File: config.mk
export PLATFORM = ihp-sg13g2
export DESIGN_NAME = uart_rx
export DESIGN_NICKNAME = d
export VERILOG_FILES = /design/src/rtl/uart_rx.sv
export SDC_FILE = /design/constraint.sdc
export NUM_CORES = 1
export LEC_CHECK = 0
export BUFFER_PORTS_ARGS = -buffer_cell sg13g2_buf_2
export CORE_UTILIZATION = 30
export DETAILED_ROUTE_END_ITERATION = 12
export SLEW_MARGIN = 40
export SYNTH_ARGS = -nofsm -noshare
export SYNTH_HDL_FRONTEND = slang
export SYNTH_SLANG_ARGS = --single-unit
File: constraint.sdc
create_clock -name clk -period 1 [get_ports clk]
set_clock_uncertainty 0.15 [all_clocks]
set_input_delay 0.25 -clock clk [delete_from_list [all_inputs] [get_ports clk]]
set_output_delay 0.25 -clock clk [all_outputs]
set_load 0.05 [all_outputs]
File: src/rtl/uart_rx.sv
// UART receiver: synchronises the serial line, detects the start edge, samples
// start/data/[parity]/stop on the baud generator's mid-bit strobe and presents
// the byte in a one-deep holding register with a valid/ready handshake.
// Optional feature macro: UART_RX_PARITY_EN adds one parity bit after the data.
module uart_rx #(
    parameter int unsigned DATA_BITS   = 8,
    parameter int unsigned SYNC_STAGES = 2
) (
    input  logic       clk,
    input  logic       rst_n,
    input  logic       i_rx,
    input  logic       i_rx_strb,
    output logic       o_rx_strb_en,
    input  logic       i_parity_odd,
    output logic [7:0] o_data,
    output logic       o_valid,
    input  logic       i_ready,
    output logic       o_frame_err,
    output logic       o_parity_err,
    output logic       o_overrun,
    input  logic       i_clr_overrun,
    output logic       o_busy
);

    typedef enum logic [2:0] {
        StIdle,
        StStart,
        StData,
        StParity,
        StStop
    } state_e;

    state_e                 state_q, state_d;
    logic [SYNC_STAGES-1:0] sync_q;
    logic                   rx_prev_q;
    logic                   rx;
    logic [3:0]             bit_cnt_q, bit_cnt_d;
    logic [DATA_BITS-1:0]   shift_q, shift_d;
    logic                   complete;

    logic [7:0]             data_q, data_d;
    logic                   valid_q, valid_d;
    logic                   ferr_q, ferr_d;
    logic                   ovr_q, ovr_d;

`ifdef UART_RX_PARITY_EN
    logic                   perr_q, perr_d;    // parity result of frame in flight
    logic                   hperr_q, hperr_d;  // parity flag of held byte
`else
    logic                   unused_parity_odd;
    assign unused_parity_odd = i_parity_odd;
`endif

    assign rx = sync_q[SYNC_STAGES-1];

    // Line synchroniser and edge-detect history; idle-high after reset.
    always_ff @(posedge clk) begin
        if (!rst_n) begin
            sync_q    <= '1;
            rx_prev_q <= 1'b1;
        end else begin
            sync_q    <= {sync_q[SYNC_STAGES-2:0], i_rx};
            rx_prev_q <= rx;
        end
    end

    // Frame FSM and data shifter state.
    always_ff @(posedge clk) begin
        if (!rst_n) begin
            state_q   <= StIdle;
            bit_cnt_q <= '0;
            shift_q   <= '0;
        end else begin
            state_q   <= state_d;
            bit_cnt_q <= bit_cnt_d;
            shift_q   <= shift_d;
        end
    end

    // Next-state logic; strobes only matter once a start edge has been seen.
    always_comb begin
        state_d   = state_q;
        bit_cnt_d = bit_cnt_q;
        shift_d   = shift_q;
        complete  = 1'b0;
`ifdef UART_RX_PARITY_EN
        perr_d    = perr_q;
`endif
        unique case (state_q)
            StIdle: begin
                // Falling edge only, so a held-low (break) line never retriggers.
                if (rx_prev_q && !rx) begin
                    state_d = StStart;
                end
            end
            StStart: begin
                if (i_rx_strb) begin
                    if (!rx) begin
                        state_d   = StData;
                        bit_cnt_d = '0;
`ifdef UART_RX_PARITY_EN
                        perr_d    = 1'b0;
`endif
                    end else begin
                        state_d = StIdle;
                    end
                end
            end
            StData: begin
                if (i_rx_strb) begin
                    // LSB first: each new bit enters at the top and walks down.
                    shift_d = {rx, shift_q[DATA_BITS-1:1]};
                    if (bit_cnt_q == 4'(DATA_BITS - 1)) begin
`ifdef UART_RX_PARITY_EN
                        state_d = StParity;
`else
                        state_d = StStop;
`endif
                    end else begin
                        bit_cnt_d = bit_cnt_q + 4'd1;
                    end
                end
            end
            StParity: begin
`ifdef UART_RX_PARITY_EN
                if (i_rx_strb) begin
                    perr_d  = ((^shift_q) ^ rx) != i_parity_odd;
                    state_d = StStop;
                end
`else
                state_d = StIdle;
`endif
            end
            StStop: begin
                if (i_rx_strb) begin
                    complete = 1'b1;
                    state_d  = StIdle;
                end
            end
            default: state_d = StIdle;
        endcase
    end

    // Holding register and sticky overrun flag.
    always_ff @(posedge clk) begin
        if (!rst_n) begin
            data_q  <= '0;
            valid_q <= 1'b0;
            ferr_q  <= 1'b0;
            ovr_q   <= 1'b0;
`ifdef UART_RX_PARITY_EN
            perr_q  <= 1'b0;
            hperr_q <= 1'b0;
`endif
        end else begin
            data_q  <= data_d;
            valid_q <= valid_d;
            ferr_q  <= ferr_d;
            ovr_q   <= ovr_d;
`ifdef UART_RX_PARITY_EN
            perr_q  <= perr_d;
            hperr_q <= hperr_d;
`endif
        end
    end

    // Load on completion if the slot is free or being drained this cycle;
    // otherwise drop the new byte and flag overrun (set beats clear).
    always_comb begin
        data_d  = data_q;
        valid_d = valid_q;
        ferr_d  = ferr_q;
        ovr_d   = ovr_q;
`ifdef UART_RX_PARITY_EN
        hperr_d = hperr_q;
`endif
        if (i_clr_overrun) begin
            ovr_d = 1'b0;
        end
        if (complete) begin
            if (!valid_q || i_ready) begin
                data_d                  = '0;
                data_d[DATA_BITS-1:0]   = shift_q;
                ferr_d                  = ~rx;
                valid_d                 = 1'b1;
`ifdef UART_RX_PARITY_EN
                hperr_d                 = perr_q;
`endif
            end else begin
                ovr_d = 1'b1;
            end
        end else if (valid_q && i_ready) begin
            valid_d = 1'b0;
        end
    end

    assign o_rx_strb_en = (state_q == StIdle);
    assign o_busy       = (state_q != StIdle);
    assign o_data       = data_q;
    assign o_valid      = valid_q;
    assign o_frame_err  = ferr_q;
    assign o_overrun    = ovr_q;
`ifdef UART_RX_PARITY_EN
    assign o_parity_err = hperr_q;
`else
    assign o_parity_err = 1'b0;
`endif

endmodule
==> results.cfg, run 1 <==
[outcome]
status = complete, but fails checks
violations = negative setup slack

[sta]
drv_fanout = 0
fin_ws_ps = -175
period_share = 1.18
setup_viol = 25
worst_pin_slew_ps = 161
fin_crit_ps = 1180
rsz0062_at_grt = true
max-slew-margin-rel = 0.936
finalHoldViolCount = 0
fmax_mhz = 851
slew_viol_final = 0
whs_ps = 30.9
finalSetupTns_ps = -2590

[final_layout]
nets = 239
layout-drive-gt1-share = 0.312
final_core_util = 0.453
n_antenna_cell = 0
final_cell_area_um2 = 3490
fillers = 482
final_cell_mix = 29 x tiehi, 28 x buf_1, 25 x dfrbpq_1
stdcell_count = 237
synthToLayoutAreaGrowth_pct = 46.5
layout_commonest_cell = tiehi

[yosys]
syn_area_per_cell_um2 = 17.3
yosysWarnings = 1
yosys.area.top_type = dfrbpq_1
yosys_register_bits = 29
syn_inst = 138
ys_seq_area_frac = 0.595
syn-cell-area_um2 = 2390
synthTopCellsByArea = dfrbpq_1 60%, a21oi_1 8.0%, nand2_1 6.1%
synth_cell_type_count = 24
netlist.area_leader.share = 0.595

[floorplanning]
rows = 23
core_area_um2 = 7720
start_util = 0.309
die_h_um = 124
tap_cells = 0
die_area_um2 = 15400
die_w_um = 124
pin_count = 21

[placed_design]
placed_cells = 210
post-place-ws_ps = -119
portBuffers = 18
gp_congestion = 0.457
post_dp_cell_area_um2 = 3000
hpwl_mm = 2.93

[clock_network]
cts_tree = built
cts-buffers-inserted = 9
clock_path_buffers = 2
clock_sinks = 29
cts.clk_slew.worst_paths_ps = 40
cts_hold_buffers = 0
htree_levels = 3
insertion_delay_ps = 220
clockRootBuffer = buf_4

[routing]
drc_errors = 0
first_pass_iters = 4
ant_nets = 0
drtIter0Drc = 40
vias = 1179
finalWirelength_mm = 4.26
viasPerCell = 4.97
wl_per_cell_um = 18.0

[power_and_ir_drop]
irDropWorstVdd_mv = 5.35
pwr-share-seq = 0.671
power_switching_mw = 0.356
p_per_area_nw_per_um2 = 667
combPwrFrac = 0.037
swShare = 0.153
total_power_mw = 2.33
clock_power_share = 0.292
p_leak_nw = 281
intPower_mw = 1.97

[job]
cap_violations = 0

[global_route]
grt_overflow = 0
antenna_found_initial = 0
grt_first_pass_wirelength_mm = 6.85
grt_max_degree = 9
grt_use_total = 0.0417
first_global_vias = 1216

[worst_setup_path]
endpoint_kind = primary output
critPathKind = flop to primary output
cp.arrival_ps = 780
critical_path.max_fanout = 3
start_kind = flop
required_ps = 600

[worst_hold_path]
min_path_type = input pin to flop
[cell type report]
cell class,count,area (µm²),area share
Inverter,7,39.9,0.0114
Timing Repair Buffer,62,702,0.201
Multi-Input combinational cell,93,931,0.266
Sequential cell,29,1430,0.409
Clock inverter,3,16.3,0.00467
Tie cell,30,218,0.0623
Clock buffer,13,160,0.0457
[metal layers]
layer	vias to the layer above	wire length (µm)	global-route usage
Metal1	649	-	-
Metal2	514	2330	0.105
Metal3	16	1850	0.0668
Metal4	0	77	0
Metal5	-	0	0
[worst max-delay path, cell delays in order, from the launching register on]
cell      delay, ps
dfrbpq_2        190
buf_8            70
or3_1           170
inv_2            40
buf_8            80
[cells in the mapped netlist]
cell type / instances
a21oi_1: 21
nand3_1: 1
nor3_2: 1
nor2b_1: 2
a221oi_1: 1
mux2_1: 1
nor4_1: 2
tiehi: 1
nand2b_1: 15
and2_1: 2
tielo: 1
nor2_1: 5
nor2_2: 1
a21o_1: 2
nand2b_2: 1
nor3_1: 4
dfrbpq_1: 29
buf_8: 1
o21ai_1: 11
buf_1: 6
or3_1: 1
inv_1: 7
nand2_1: 20
a22oi_1: 2
[path summary, 6_finish.rpt]
kind	startpoint	to	cells after the start	slack (ps)
hold reg to reg	bit_cnt_q[3]	bit_cnt_q[3]	2	120
setup reg to reg	state_q[0]	bit_cnt_q[0]	8	-160
setup / recovery	state_q[0]	o_rx_strb_en	4	-180
hold / removal	i_rx	sync_q[0]	2	30
[power by group through the flow]
stage | combinational [mW] | clock, mW | sequential, mW
after floorplan | 0.0449 | 0 | 1.58
after global placement | 0.0729 | 0 | 1.58
after detailed placement | 0.0729 | 0 | 1.58
after CTS | 0.0794 | 0.703 | 1.56
after global routing | 0.0950 | 0.764 | 1.56
final | 0.0854 | 0.681 | 1.56
[sequential cells by signal (all words and copies together), names as in the netlist]
name / cells
bit_cnt_q: 4
o_data: 8
o_frame_err: 1
o_overrun: 1
o_valid: 1
rx_prev_q: 1
shift_q: 8
state_q: 3
sync_q: 2
[cell families (layout without fill, tap and decap cells)]
logic type,count (synthesis),in the layout,synth area share
simple gates,55,55,0.199
other cells,2,30,0.00608
mux,1,1,0.00760
flops,29,29,0.595
compound gates,37,37,0.148
buf+inv,14,85,0.0441
[what timing repair did]
action / in CTS / in global routing
pin swaps: 4 / 8
endpoints found under the setup margin: 21 / 34
gates resized for setup: 11 / 31
setup buffers: 7 / 4
No activity file was read; power rests on OpenSTA's default activity.
==> run 2, diff against run 1 <==
==> constraint.sdc (replaced) <==
create_clock -name clk -period 1 [get_ports clk]
set_clock_uncertainty 0.15 [all_clocks]
set_input_delay 0.05 -clock clk [delete_from_list [all_inputs] [get_ports clk]]
set_output_delay 0.05 -clock clk [all_outputs]
set_load 0.05 [all_outputs]
==> results.cfg, run 2 (same netlist as run 1, synthesis figures left out) <==
[sta]
rsz0062_at_grt = true
setup_viol = 24
fin_ws_ps = -84.8
slew_viol_final = 0
max-slew-margin-rel = 0.948
fin_crit_ps = 1080
drv_fanout = 0
worst_pin_slew_ps = 131
whs_ps = -26.3
fmax_mhz = 922
period_share = 1.08
finalHoldViolCount = 2

[clock_network]
htree_levels = 3
cts_tree = built
clockRootBuffer = buf_4
insertion_delay_ps = 220
clock_sinks = 29
cts.clk_slew.worst_paths_ps = 40
clock_path_buffers = 2
cts-buffers-inserted = 9

[floorplanning]
rows = 23
die_h_um = 124
pin_count = 21
die_w_um = 124
start_util = 0.309
tap_cells = 0
core_area_um2 = 7720
die_area_um2 = 15400

[routing]
wl_metal4_um = 79
viasPerCell = 4.93
wl_per_cell_um = 19.3
first_pass_iters = 4
ant_nets = 0
drtIter0Drc = 51
wl_metal2_mm = 2.62
vias = 1187
drc_errors = 0
finalWirelength_mm = 4.65
dr_wl_metal3_mm = 1.96

[worst_setup_path]
crit_top_cell = buf_2
path_cells = buf_8 -> nand2b_1 -> buf_2 -> nor2_2 -> a221oi_1 -> buf_2 -> nor3_2
cp.arrival_ps = 1020
r2r_setup_slack_ps = -80
critical_path.max_fanout = 4
max_stage_delay_ps = 200
start_kind = flop
critPathKind = flop to flop
required_ps = 940
slowest_stage = dfrbpq_2
path_buf_inv = 3
endpoint_kind = flop
crit_family = buffers and inverters

[placed_design]
hpwl_mm = 3.13
placed_cells = 209
gp_congestion = 0.454
portBuffers = 18

[global_route]
busiest_layer = Metal2
grt_first_pass_wirelength_mm = 7.78
grt_overflow = 0
metal3_usage = 0.0716
grt_use_total = 0.0467
first_global_vias = 1280
grt_max_degree = 9
grt_util_metal2 = 0.121
use_metal4 = 0
antenna_found_initial = 0

[worst_hold_path]
min_path_type = input pin to flop

[power_and_ir_drop]
p_leak_nw = 276
total_power_mw = 2.38
irDropWorstVdd_mv = 4.69
p_per_area_nw_per_um2 = 640

[job]
cap_violations = 0

[outcome]
status = complete, but fails checks
violations = negative hold slack, negative setup slack

[final_layout]
n_antenna_cell = 0
synthToLayoutAreaGrowth_pct = 55.8
stdcell_count = 241
layout_commonest_cell = tiehi
nets = 243
final_core_util = 0.482
fillers = 453
layout-drive-gt1-share = 0.378
final_cell_mix = 29 x tiehi, 25 x dfrbpq_1, 23 x buf_2
==> run 2: cell count changes in the layout (fill, tap and decap cells not counted), moves of 4 or more <==
cell,delta
a21oi_1,-10
dlygate4sd3_1,+12
nand2_1,-7
nand2_2,+7
buf_4,-4
buf_1,-8
a21oi_2,+10
==> run 2: what timing repair did <==
item | CTS | global route
hold buffers | 11 | 1
pin swaps | 13 | 8
endpoints found under the hold margin | 7 | 2
gates resized for setup | 37 | 18
endpoints found under the setup margin | 24 | 27
setup buffers | 4 | 4
==> run 2: metal layers <==
layer   part of all wire  up-vias
Metal5                 0        -
Metal4             0.017        0
Metal3              0.42       14
Metal2              0.56      514
Metal1                 -      659
==> run 2: area by class of cell <==
cell class	count	area, µm²	area share
multi-input cells	93	1010	0.271
repair buffers	66	847	0.228
clock buffers	13	160	0.0429
flip-flops and latches	29	1430	0.384
clock inverters	3	16.3	0.00439
inverters	7	39.9	0.0107
tie cells	30	218	0.0586
==> run 2: worst min-delay path, cell delays in order <==
cell and delay [ps]:
buf_2 60, nor2b_2 30, buf_1 70, a22oi_1 60
nor2_1 30
==> run 2: report_power, final <==
group	switching, mW	total [mW]	internal [mW]
logic	0.0629	0.125	0.0621
registers	0.00179	1.56	1.56
clock network	0.306	0.689	0.382
total	0.371	2.38	2.01
==> run 2: worst paths after layout <==
| check | startpoint | to | cells past startpoint |
|---|---|---|---|
| max | state_q[1] | bit_cnt_q[1] | 7 |
| min | i_ready | o_overrun | 5 |
| max reg2reg | state_q[1] | bit_cnt_q[1] | 7 |
| min reg2reg | sync_q[0] | sync_q[1] | 1 |
==> run 2: through the flow <==
stage	area (µm²)	hold slack, ps	TNS [ps]	setup slack, ps
after global routing	3720	-4.36	-2470	-178
after detailed placement	3020	71.5	-1280	-115
after global placement	3020	59.5	-780	-83.1
final	3720	-26.3	-960	-84.8
after floorplan	2610	-3.25	-516	-77.8
after CTS	3610	-46.7	-585	-51.9
